==> src/rtl/dma_hostrd_burst_sequencer_pkg.sv <==
// dma_hostrd_burst_sequencer_pkg
//   Shared constants and types for the host-read DMA burst sequencer.
//   Constants mirror the wider DMA package so the sequencer builds standalone.
//   Contents:
//     HOST_MEM_ADDR_WIDTH, DEVICE_MEM_ADDR_WIDTH, XFER_SIZE_WIDTH   address/length widths
//     HOST_MEM_RD_BURSTCOUNT_MAX                                     max words per read burst
//     RDDATA_BUFFER_DEPTH                                            read-data buffer depth, words
//     HOSTRD_SEQ_CREDIT_W                                            width of credit/outstanding math
//     hostrd_seq_state_t                                             sequencer FSM states

package dma_hostrd_burst_sequencer_pkg;

    localparam int unsigned HOST_MEM_ADDR_WIDTH        = 48;
    localparam int unsigned DEVICE_MEM_ADDR_WIDTH      = 34;
    localparam int unsigned XFER_SIZE_WIDTH            = 40;
    localparam int unsigned HOST_MEM_RD_BURSTCOUNT_MAX = 4;
    localparam int unsigned RDDATA_BUFFER_DEPTH        = 1024;

    // Enough bits to hold 0..RDDATA_BUFFER_DEPTH inclusive.
    localparam int unsigned HOSTRD_SEQ_CREDIT_W = $clog2(RDDATA_BUFFER_DEPTH) + 1;

    typedef enum logic [2:0] {
        IDLE,
        LOAD,
        ISSUE,
        DRAIN,
        DONE
    } hostrd_seq_state_t;

endpackage

==> src/rtl/dma_hostrd_burst_sequencer_burst_size_calc.sv <==
// dma_burst_size_calc
//   Combinational burst sizer: min(rem_words, BURST_MAX - word index within the
//   BURST_MAX-aligned block). With 64B words and BURST_MAX=4 this keeps every
//   burst inside one 256B block. Shared with the host-write sequencer.
//   Ports:
//     rem_words    in   REM_W  words still to request
//     word_idx     in   IDX_W  low bits of the word address (addr[6 +: IDX_W])
//     burst_count  out  7      words in the next burst (1..BURST_MAX when rem_words>0)

module dma_burst_size_calc #(
    parameter int unsigned REM_W     = 34,
    parameter int unsigned BURST_MAX = 4,
    parameter int unsigned IDX_W     = (BURST_MAX > 1) ? $clog2(BURST_MAX) : 1
) (
    input  logic [REM_W-1:0] rem_words,
    input  logic [IDX_W-1:0] word_idx,
    output logic [6:0]       burst_count
);

    logic [REM_W-1:0] room;

    // Masking keeps the BURST_MAX=1 case correct (room is always 1).
    assign room = REM_W'(BURST_MAX) - (REM_W'(word_idx) & REM_W'(BURST_MAX - 1));

    assign burst_count = (rem_words < room) ? rem_words[6:0] : room[6:0];

endmodule

==> src/rtl/dma_hostrd_burst_sequencer.sv <==
// dma_hostrd_burst_sequencer
//   Pops host-read DMA commands, splits each into AVMM read bursts that never
//   cross a BURST_MAX*64B boundary, throttles against read-buffer free space and
//   pulses xfer_done when all data of a command has returned.
//   Optional feature macro: DMA_HOSTRD_SEQ_PERF_CNT_EN enables perf_bursts /
//   perf_beats counters; otherwise both outputs are tied to 0.
//   Ports:
//     clk, reset, sclr            clock, sync active-high reset, soft clear (same effect)
//     cmd_valid/cmd_ready         command queue handshake (pop on valid & ready)
//     cmd_src_addr/dst_addr/length command fields
//     buf_free_words              free read-buffer entries
//     rd_read/address/burstcount  AVMM read request (registered, held under waitrequest)
//     rd_waitrequest              AVMM backpressure
//     rd_readdatavalid            AVMM read-data beat
//     xfer_dst_addr, xfer_words   latched command info
//     busy, xfer_done             status / completion pulse
//     err_unaligned               sticky unaligned-source error
//     perf_bursts, perf_beats     optional performance counters

module dma_hostrd_burst_sequencer
    import dma_hostrd_burst_sequencer_pkg::*;
#(
    parameter int unsigned ADDR_W    = HOST_MEM_ADDR_WIDTH,
    parameter int unsigned DST_W     = DEVICE_MEM_ADDR_WIDTH,
    parameter int unsigned LEN_W     = XFER_SIZE_WIDTH,
    parameter int unsigned BURST_MAX = HOST_MEM_RD_BURSTCOUNT_MAX,
    parameter int unsigned BUF_DEPTH = RDDATA_BUFFER_DEPTH
) (
    input  logic              clk,
    input  logic              reset,
    input  logic              sclr,
    input  logic              cmd_valid,
    output logic              cmd_ready,
    input  logic [ADDR_W-1:0] cmd_src_addr,
    input  logic [DST_W-1:0]  cmd_dst_addr,
    input  logic [LEN_W-1:0]  cmd_length,
    input  logic [10:0]       buf_free_words,
    output logic              rd_read,
    output logic [ADDR_W-1:0] rd_address,
    output logic [6:0]        rd_burstcount,
    input  logic              rd_waitrequest,
    input  logic              rd_readdatavalid,
    output logic [DST_W-1:0]  xfer_dst_addr,
    output logic [LEN_W-7:0]  xfer_words,
    output logic              busy,
    output logic              xfer_done,
    output logic              err_unaligned,
    output logic [63:0]       perf_bursts,
    output logic [63:0]       perf_beats
);

    localparam int unsigned REM_W = LEN_W - 6;
    localparam int unsigned IDX_W = (BURST_MAX > 1) ? $clog2(BURST_MAX) : 1;
    localparam int unsigned CW    = HOSTRD_SEQ_CREDIT_W;

    hostrd_seq_state_t state_q, state_d;

    logic [ADDR_W-1:0] addr_q, addr_d;        // address of the next burst to request
    logic [REM_W-1:0]  rem_q, rem_d;          // words not yet requested
    logic [REM_W-1:0]  words_q, words_d;
    logic [DST_W-1:0]  dst_q, dst_d;
    logic [CW-1:0]     out_q, out_d;          // words requested but not yet returned
    logic              rd_read_q, rd_read_d;
    logic [ADDR_W-1:0] rd_addr_q, rd_addr_d;
    logic [6:0]        rd_bc_q, rd_bc_d;
    logic              err_q, err_d;

    logic              pop;
    logic              accept;
    logic              beat_dec;
    logic [REM_W-1:0]  words_pop;
    logic [ADDR_W-1:0] addr_after;
    logic [REM_W-1:0]  rem_after;
    logic [6:0]        bc_next;
    logic signed [CW:0] credit;
    logic              credit_ok;

    assign cmd_ready = (state_q == IDLE) & ~reset & ~sclr;
    assign pop       = cmd_valid & cmd_ready;
    assign accept    = rd_read_q & ~rd_waitrequest;
    // Stray beats at zero outstanding are dropped so the count saturates at 0.
    assign beat_dec  = rd_readdatavalid & (out_q != '0);

    assign words_pop = cmd_length[LEN_W-1:6] + REM_W'(|cmd_length[5:0]);

    // Pointer/remaining as they will be after this cycle's accept, so the next
    // burst can be loaded on the same edge (back-to-back issue).
    assign addr_after = accept ? addr_q + (ADDR_W'(rd_bc_q) << 6) : addr_q;
    assign rem_after  = accept ? rem_q - REM_W'(rd_bc_q) : rem_q;

    dma_burst_size_calc #(
        .REM_W    (REM_W),
        .BURST_MAX(BURST_MAX),
        .IDX_W    (IDX_W)
    ) u_burst_size_calc (
        .rem_words  (rem_after),
        .word_idx   (addr_after[6 +: IDX_W]),
        .burst_count(bc_next)
    );

    // Credit uses the post-update outstanding count so a just-accepted burst
    // is already charged against the buffer.
    assign credit    = $signed({1'b0, buf_free_words}) - $signed({1'b0, out_d});
    assign credit_ok = credit >= $signed({{(CW - 6){1'b0}}, bc_next});

    always_comb begin
        state_d   = state_q;
        addr_d    = addr_q;
        rem_d     = rem_q;
        words_d   = words_q;
        dst_d     = dst_q;
        rd_read_d = rd_read_q;
        rd_addr_d = rd_addr_q;
        rd_bc_d   = rd_bc_q;
        err_d     = err_q;
        out_d     = out_q + (accept ? CW'(rd_bc_q) : '0) - CW'(beat_dec);

        unique case (state_q)
            IDLE: begin
                if (pop) begin
                    addr_d  = cmd_src_addr;
                    dst_d   = cmd_dst_addr;
                    words_d = words_pop;
                    rem_d   = words_pop;
                    state_d = LOAD;
                end
            end
            LOAD: begin
                if (addr_q[5:0] != '0) begin
                    err_d   = 1'b1;
                    state_d = DONE;
                end else if (rem_q == '0) begin
                    state_d = DONE;
                end else begin
                    state_d = ISSUE;
                end
            end
            ISSUE: begin
                addr_d = addr_after;
                rem_d  = rem_after;
                if (rem_after == '0) begin
                    rd_read_d = 1'b0;
                    state_d   = DRAIN;
                end else if (!rd_read_q || accept) begin
                    // Held requests (read & waitrequest) fall through untouched.
                    rd_read_d = credit_ok;
                    if (credit_ok) begin
                        rd_addr_d = addr_after;
                        rd_bc_d   = bc_next;
                    end
                end
            end
            DRAIN: begin
                if (out_d == '0) begin
                    state_d = DONE;
                end
            end
            DONE: begin
                state_d = IDLE;
            end
            default: begin
                state_d = IDLE;
            end
        endcase
    end

    always_ff @(posedge clk) begin
        if (reset || sclr) begin
            state_q   <= IDLE;
            addr_q    <= '0;
            rem_q     <= '0;
            words_q   <= '0;
            dst_q     <= '0;
            out_q     <= '0;
            rd_read_q <= 1'b0;
            rd_addr_q <= '0;
            rd_bc_q   <= '0;
            err_q     <= 1'b0;
        end else begin
            state_q   <= state_d;
            addr_q    <= addr_d;
            rem_q     <= rem_d;
            words_q   <= words_d;
            dst_q     <= dst_d;
            out_q     <= out_d;
            rd_read_q <= rd_read_d;
            rd_addr_q <= rd_addr_d;
            rd_bc_q   <= rd_bc_d;
            err_q     <= err_d;
        end
    end

    assign rd_read       = rd_read_q;
    assign rd_address    = rd_addr_q;
    assign rd_burstcount = rd_bc_q;
    assign xfer_dst_addr = dst_q;
    assign xfer_words    = words_q;
    assign busy          = (state_q != IDLE);
    assign xfer_done     = (state_q == DONE);
    assign err_unaligned = err_q;

`ifdef DMA_HOSTRD_SEQ_PERF_CNT_EN
    logic [63:0] perf_bursts_q;
    logic [63:0] perf_beats_q;

    always_ff @(posedge clk) begin
        if (reset || sclr) begin
            perf_bursts_q <= '0;
            perf_beats_q  <= '0;
        end else begin
            if (accept) begin
                perf_bursts_q <= perf_bursts_q + 64'd1;
            end
            if (rd_readdatavalid) begin
                perf_beats_q <= perf_beats_q + 64'd1;
            end
        end
    end

    assign perf_bursts = perf_bursts_q;
    assign perf_beats  = perf_beats_q;
`else
    assign perf_bursts = '0;
    assign perf_beats  = '0;
`endif

endmodule

==> config.mk <==
export PLATFORM = ihp-sg13g2
export DESIGN_NAME = dma_hostrd_burst_sequencer
export DESIGN_NICKNAME = d
export VERILOG_FILES = /design/src/rtl/dma_hostrd_burst_sequencer_pkg.sv /design/src/rtl/dma_hostrd_burst_sequencer_burst_size_calc.sv /design/src/rtl/dma_hostrd_burst_sequencer.sv
export SDC_FILE = /design/constraint.sdc
export NUM_CORES = 1
export LEC_CHECK = 0
export BUFFER_PORTS_ARGS = -buffer_cell sg13g2_buf_2
export CAP_MARGIN = 40
export CORE_MARGIN = 24
export CORE_UTILIZATION = 55
export CTS_BUF_LIST = sg13g2_buf_16
export DETAILED_ROUTE_END_ITERATION = 12
export GPL_TIMING_DRIVEN = 1
export PLACE_DENSITY = 0.81
export SLEW_MARGIN = 20
export SYNTH_ARGS = -nofsm -noshare
export SYNTH_HDL_FRONTEND = slang
export SYNTH_SLANG_ARGS = --single-unit
==> constraint.sdc <==
create_clock -name clk -period 3.35 [get_ports clk]
set_input_delay 0.335 -clock clk [delete_from_list [all_inputs] [get_ports clk]]
set_output_delay 0.335 -clock clk [all_outputs]
set_load 0.02 [all_outputs]
==> summary.txt <==
Critical path
  • Critical Path Slowest Stage Cell: a221oi_1
  • Crit path largest cell delay: 0.34 ns
  • Data arrival time of the worst path: between 3 and 4 ns
  • Worst path required time: 3.46 ns
  • Cell family contributing the most delay on the critical path: simple AND/OR/NAND/NOR gates
  • Worst Path Buf+Inv: 3
  • Sequence of cells on the critical path: nor4_2, nand4_1, buf_2, buf_1, a221oi_1, mux2_1, a221oi_1, nor2_1, o21ai_1, a21oi_1, nor4_2, and4_2, nor2_2, buf_2, o21ai_1
  • Worst Setup Start Kind: register
  • Type of element capturing the critical path: register
  • Critical path peak fanout: 8
  • Crit Path Category: reg2reg

Job
  • Number of violations of the max-capacitance limit: 0

Power and ir drop
  • Power density normalized to cell area: about 270 nW/µm²
  • Worst vdd rail ir drop: between 8000 and 9000 µV
  • Standby leakage power: around 1200 nW

Layout
  • Net count reported at finish: 2,663
  • Layout Cells excl Fill: about 2,500
  • Diodes inserted: 0
  • Fraction of final layout cells sized beyond drive strength 1: ~13%
  • Layout area overhead: 16.8%

CTS
  • Clock buffer count from CTS: 33
  • Clock tree sinks: 217
  • CTS hold repair buffers: 0
  • Maximum level of the CTS H-tree: 2
  • Clock tree from TritonCTS: done
  • Clock Path Buffers: 3
  • Root buffer cell: buf_16
  • Worst-path clk slew: 0.03 ns
  • Clock latency on the worst-skew pair: about 0.25 ns

Timing
  • Largest clock skew in the final design: ~0.0062 ns
  • Count of endpoints failing hold in the final timing report: 0
  • Final critical delay including setup and external delays: 3.11 ns
  • Normalized max-slew margin: roughly 84%
  • Final Max Slew Viols: 0
  • Final critical-path share of the clock period: between 90 and 100%
  • Final-layout setup total negative slack: 0 ns
  • Top achievable clock speed: 322 MHz
  • Slew @ Worst Pin: approximately 0.41 ns
  • Count of endpoints failing setup in the final report: 0
  • Max-fanout violation count: 0

Routing
  • Drt pass-1 iters: 8
  • Final routed wire length divided by cell count: 27.6 µm
  • Initial detailed-routing violation count: between 1,000 and 1,500
  • Overall via count from detail_route: 15,019
  • Detail-routed via count per cell: between 5 and 6
  • WL Metal2: roughly 33,000 µm
  • Metal3 routed wirelength: roughly 32,000 µm
  • Metal4 routed wirelength: ~3700 µm
  • Wire length after detailed routing: around 70,000 µm
  • Antenna violation net count after detailed routing: 0
  • Number of DRC violations after detailed routing: 0

Placed design
  • Hpwl dp: just under 60,000 µm
  • Number of port buffers: ~260
  • Final RePlAce weighted congestion: 0.593
  • Cell count after placement: 2,475

Yosys
  • Number of synthesized register bits: roughly 220
  • Gate count after technology mapping: between 2,000 and 2,500
  • Primary flip-flop cell chosen by synthesis mapping: dfrbpq_1
  • Share of the synthesized area in the top cell type: a little under two fifths
  • Synth Area per Inst: approximately 13 µm²
  • Largest area contributor in the netlist: dfrbpq_1
  • YS warnings: 1
  • Sequential-to-total area share from yosys stat: 38.2%
  • Post-synthesis instance area: roughly 28,000 µm²
  • Yosys cell types: 38
  • Dominant cells by area after synthesis: dfrbpq_1, buf_1, nor2_1

Global routing
  • Largest net degree at the start of global routing: 9
  • Wire length of the first global-routing pass: a little over 100,000 µm
  • Overflow after GRT: 0
  • GRT Overall Usage: a little under an eighth
  • Antenna violations before repair: 0
  • Number of global-route vias before repair: 14,840

Die
  • Std-Cell Rows: between 50 and 60
  • Core Region: 49,300 µm²
  • Height of the die: ~270 µm
  • Initial Utilization: 56.5%
  • DIE WIDTH: ~270 µm
  • Die footprint: between 70,000 and 80,000 µm²
  • Count of boundary I/O pins: roughly 400
  • Tap cell count: 0

Min path
  • Path type of the worst min-delay path: in2reg

Outcome
  • Run status: complete, no violations
state kept, by name (all words and copies together) (netlist names):
signal	flops
addr_q	48
rd_address	48
rem_q	34
xfer_dst_addr	34
xfer_words	34
out_q	11
rd_burstcount	3
state_q	3
err_unaligned	1
rd_read	1
synth_stat cells (19+ instances only):
| master | n |
|---|---|
| nor4_1 | 26 |
| nor2b_1 | 20 |
| a21o_1 | 40 |
| dfrbpq_1 | 217 |
| buf_2 | 26 |
| nor2_1 | 221 |
| buf_1 | 326 |
| nor3_1 | 96 |
| a21oi_1 | 165 |
| o21ai_1 | 144 |
| buf_4 | 23 |
| or2_1 | 19 |
| and2_1 | 38 |
| a221oi_1 | 21 |
| a22oi_1 | 77 |
| inv_1 | 58 |
| nand3_1 | 52 |
| nand4_1 | 40 |
| nand2b_1 | 32 |
| xor2_1 | 39 |
| xnor2_1 | 72 |
| nand2_1 | 216 |
area by class of cell:
cell class	instances	area, µm²
fill	2512	16700
multi-input combinational	1398	13500
sequential	217	10600
timing repair buffer	467	4000
tie	349	2530
clock buffer	34	1540
inverter	58	316
clock inverter	1	5.44
metal layers:
layer | vias to the layer above | global-route usage, % | share of wire, %
Metal3 | 625 | 19.6 | 47
Metal4 | 15 | 0.413 | 5.4
Metal5 | - | 0 | 0.092
Metal1 | 7537 | - | -
Metal2 | 6842 | 27.7 | 48
cells in the final DEF (no fill, tap or decap), drive strengths merged, types with 59 or more instances in the layout:
cell type  count
tiehi        217
dfrbpq       217
inv           59
o21ai        144
nor2         223
a22oi         77
buf          501
a21oi        165
nor3         101
xnor2         72
tielo        132
nand2        217
through the flow:
stage | util (%) | total power [mW] | setup WS [ns] | area [µm²] | hold WS, ns
final | 66.1 | 8.82 | 0.242 | 32500 | 0.256
after global routing | 66.1 | 9.18 | -0.00287 | 32500 | 0.231
after CTS | 65.8 | 8.64 | 0.0702 | 32400 | 0.222
after detailed placement | 62.6 | 6.38 | 0.0557 | 30800 | 0.286
after global placement | 62.6 | 6.30 | 0.161 | 30800 | 0.280
after floorplan | - | 6.02 | 0.561 | 30400 | 0.279
worst min-delay path, cell delays in order:
cell     delay [ns]
buf_2          0.06
nand2_1        0.03
a21oi_1        0.05
power by group:
part	total, mW	switching [mW]	internal [mW]
Clock	2.26	0.779	1.48
Sequential	3.77	0.0820	3.69
Combinational	2.79	1.70	1.09
kinds of logic (layout without fill, tap and decap cells):
family                    Yosys count  in the layout  share of synthesized area [%]
muxes                              12             12                          0.788
other                               2            349                         0.0521
DFF                               217            217                           38.2
and+or+nand+nor                   828            828                           25.9
buffers and inverters             448            560                           13.3
xor gates and xnor gates          111            111                           5.79
AOI/OAI and AO/OA                 447            447                           16.0
path summary, 6_finish.rpt:
path	startpoint	endpoint	slack, ns	cells after the start
worst min register to register	rd_address[27]$_SDFFE_PP0P_	rd_address[27]$_SDFFE_PP0P_	0.29	2
worst max-delay path	out_q[6]$_SDFF_PP0_	rd_address[36]$_SDFFE_PP0P_	0.24	15
worst min-delay path	cmd_dst_addr[6]	xfer_dst_addr[6]$_SDFFE_PP0P_	0.26	3
worst max register to register	out_q[6]$_SDFF_PP0_	rd_address[36]$_SDFFE_PP0P_	0.24	15
repair_timing:
action	CTS	global route
resized for setup	0	4
setup buffers	0	14
endpoints found under the setup margin	0	52
(Power assumes the default switching activity.)
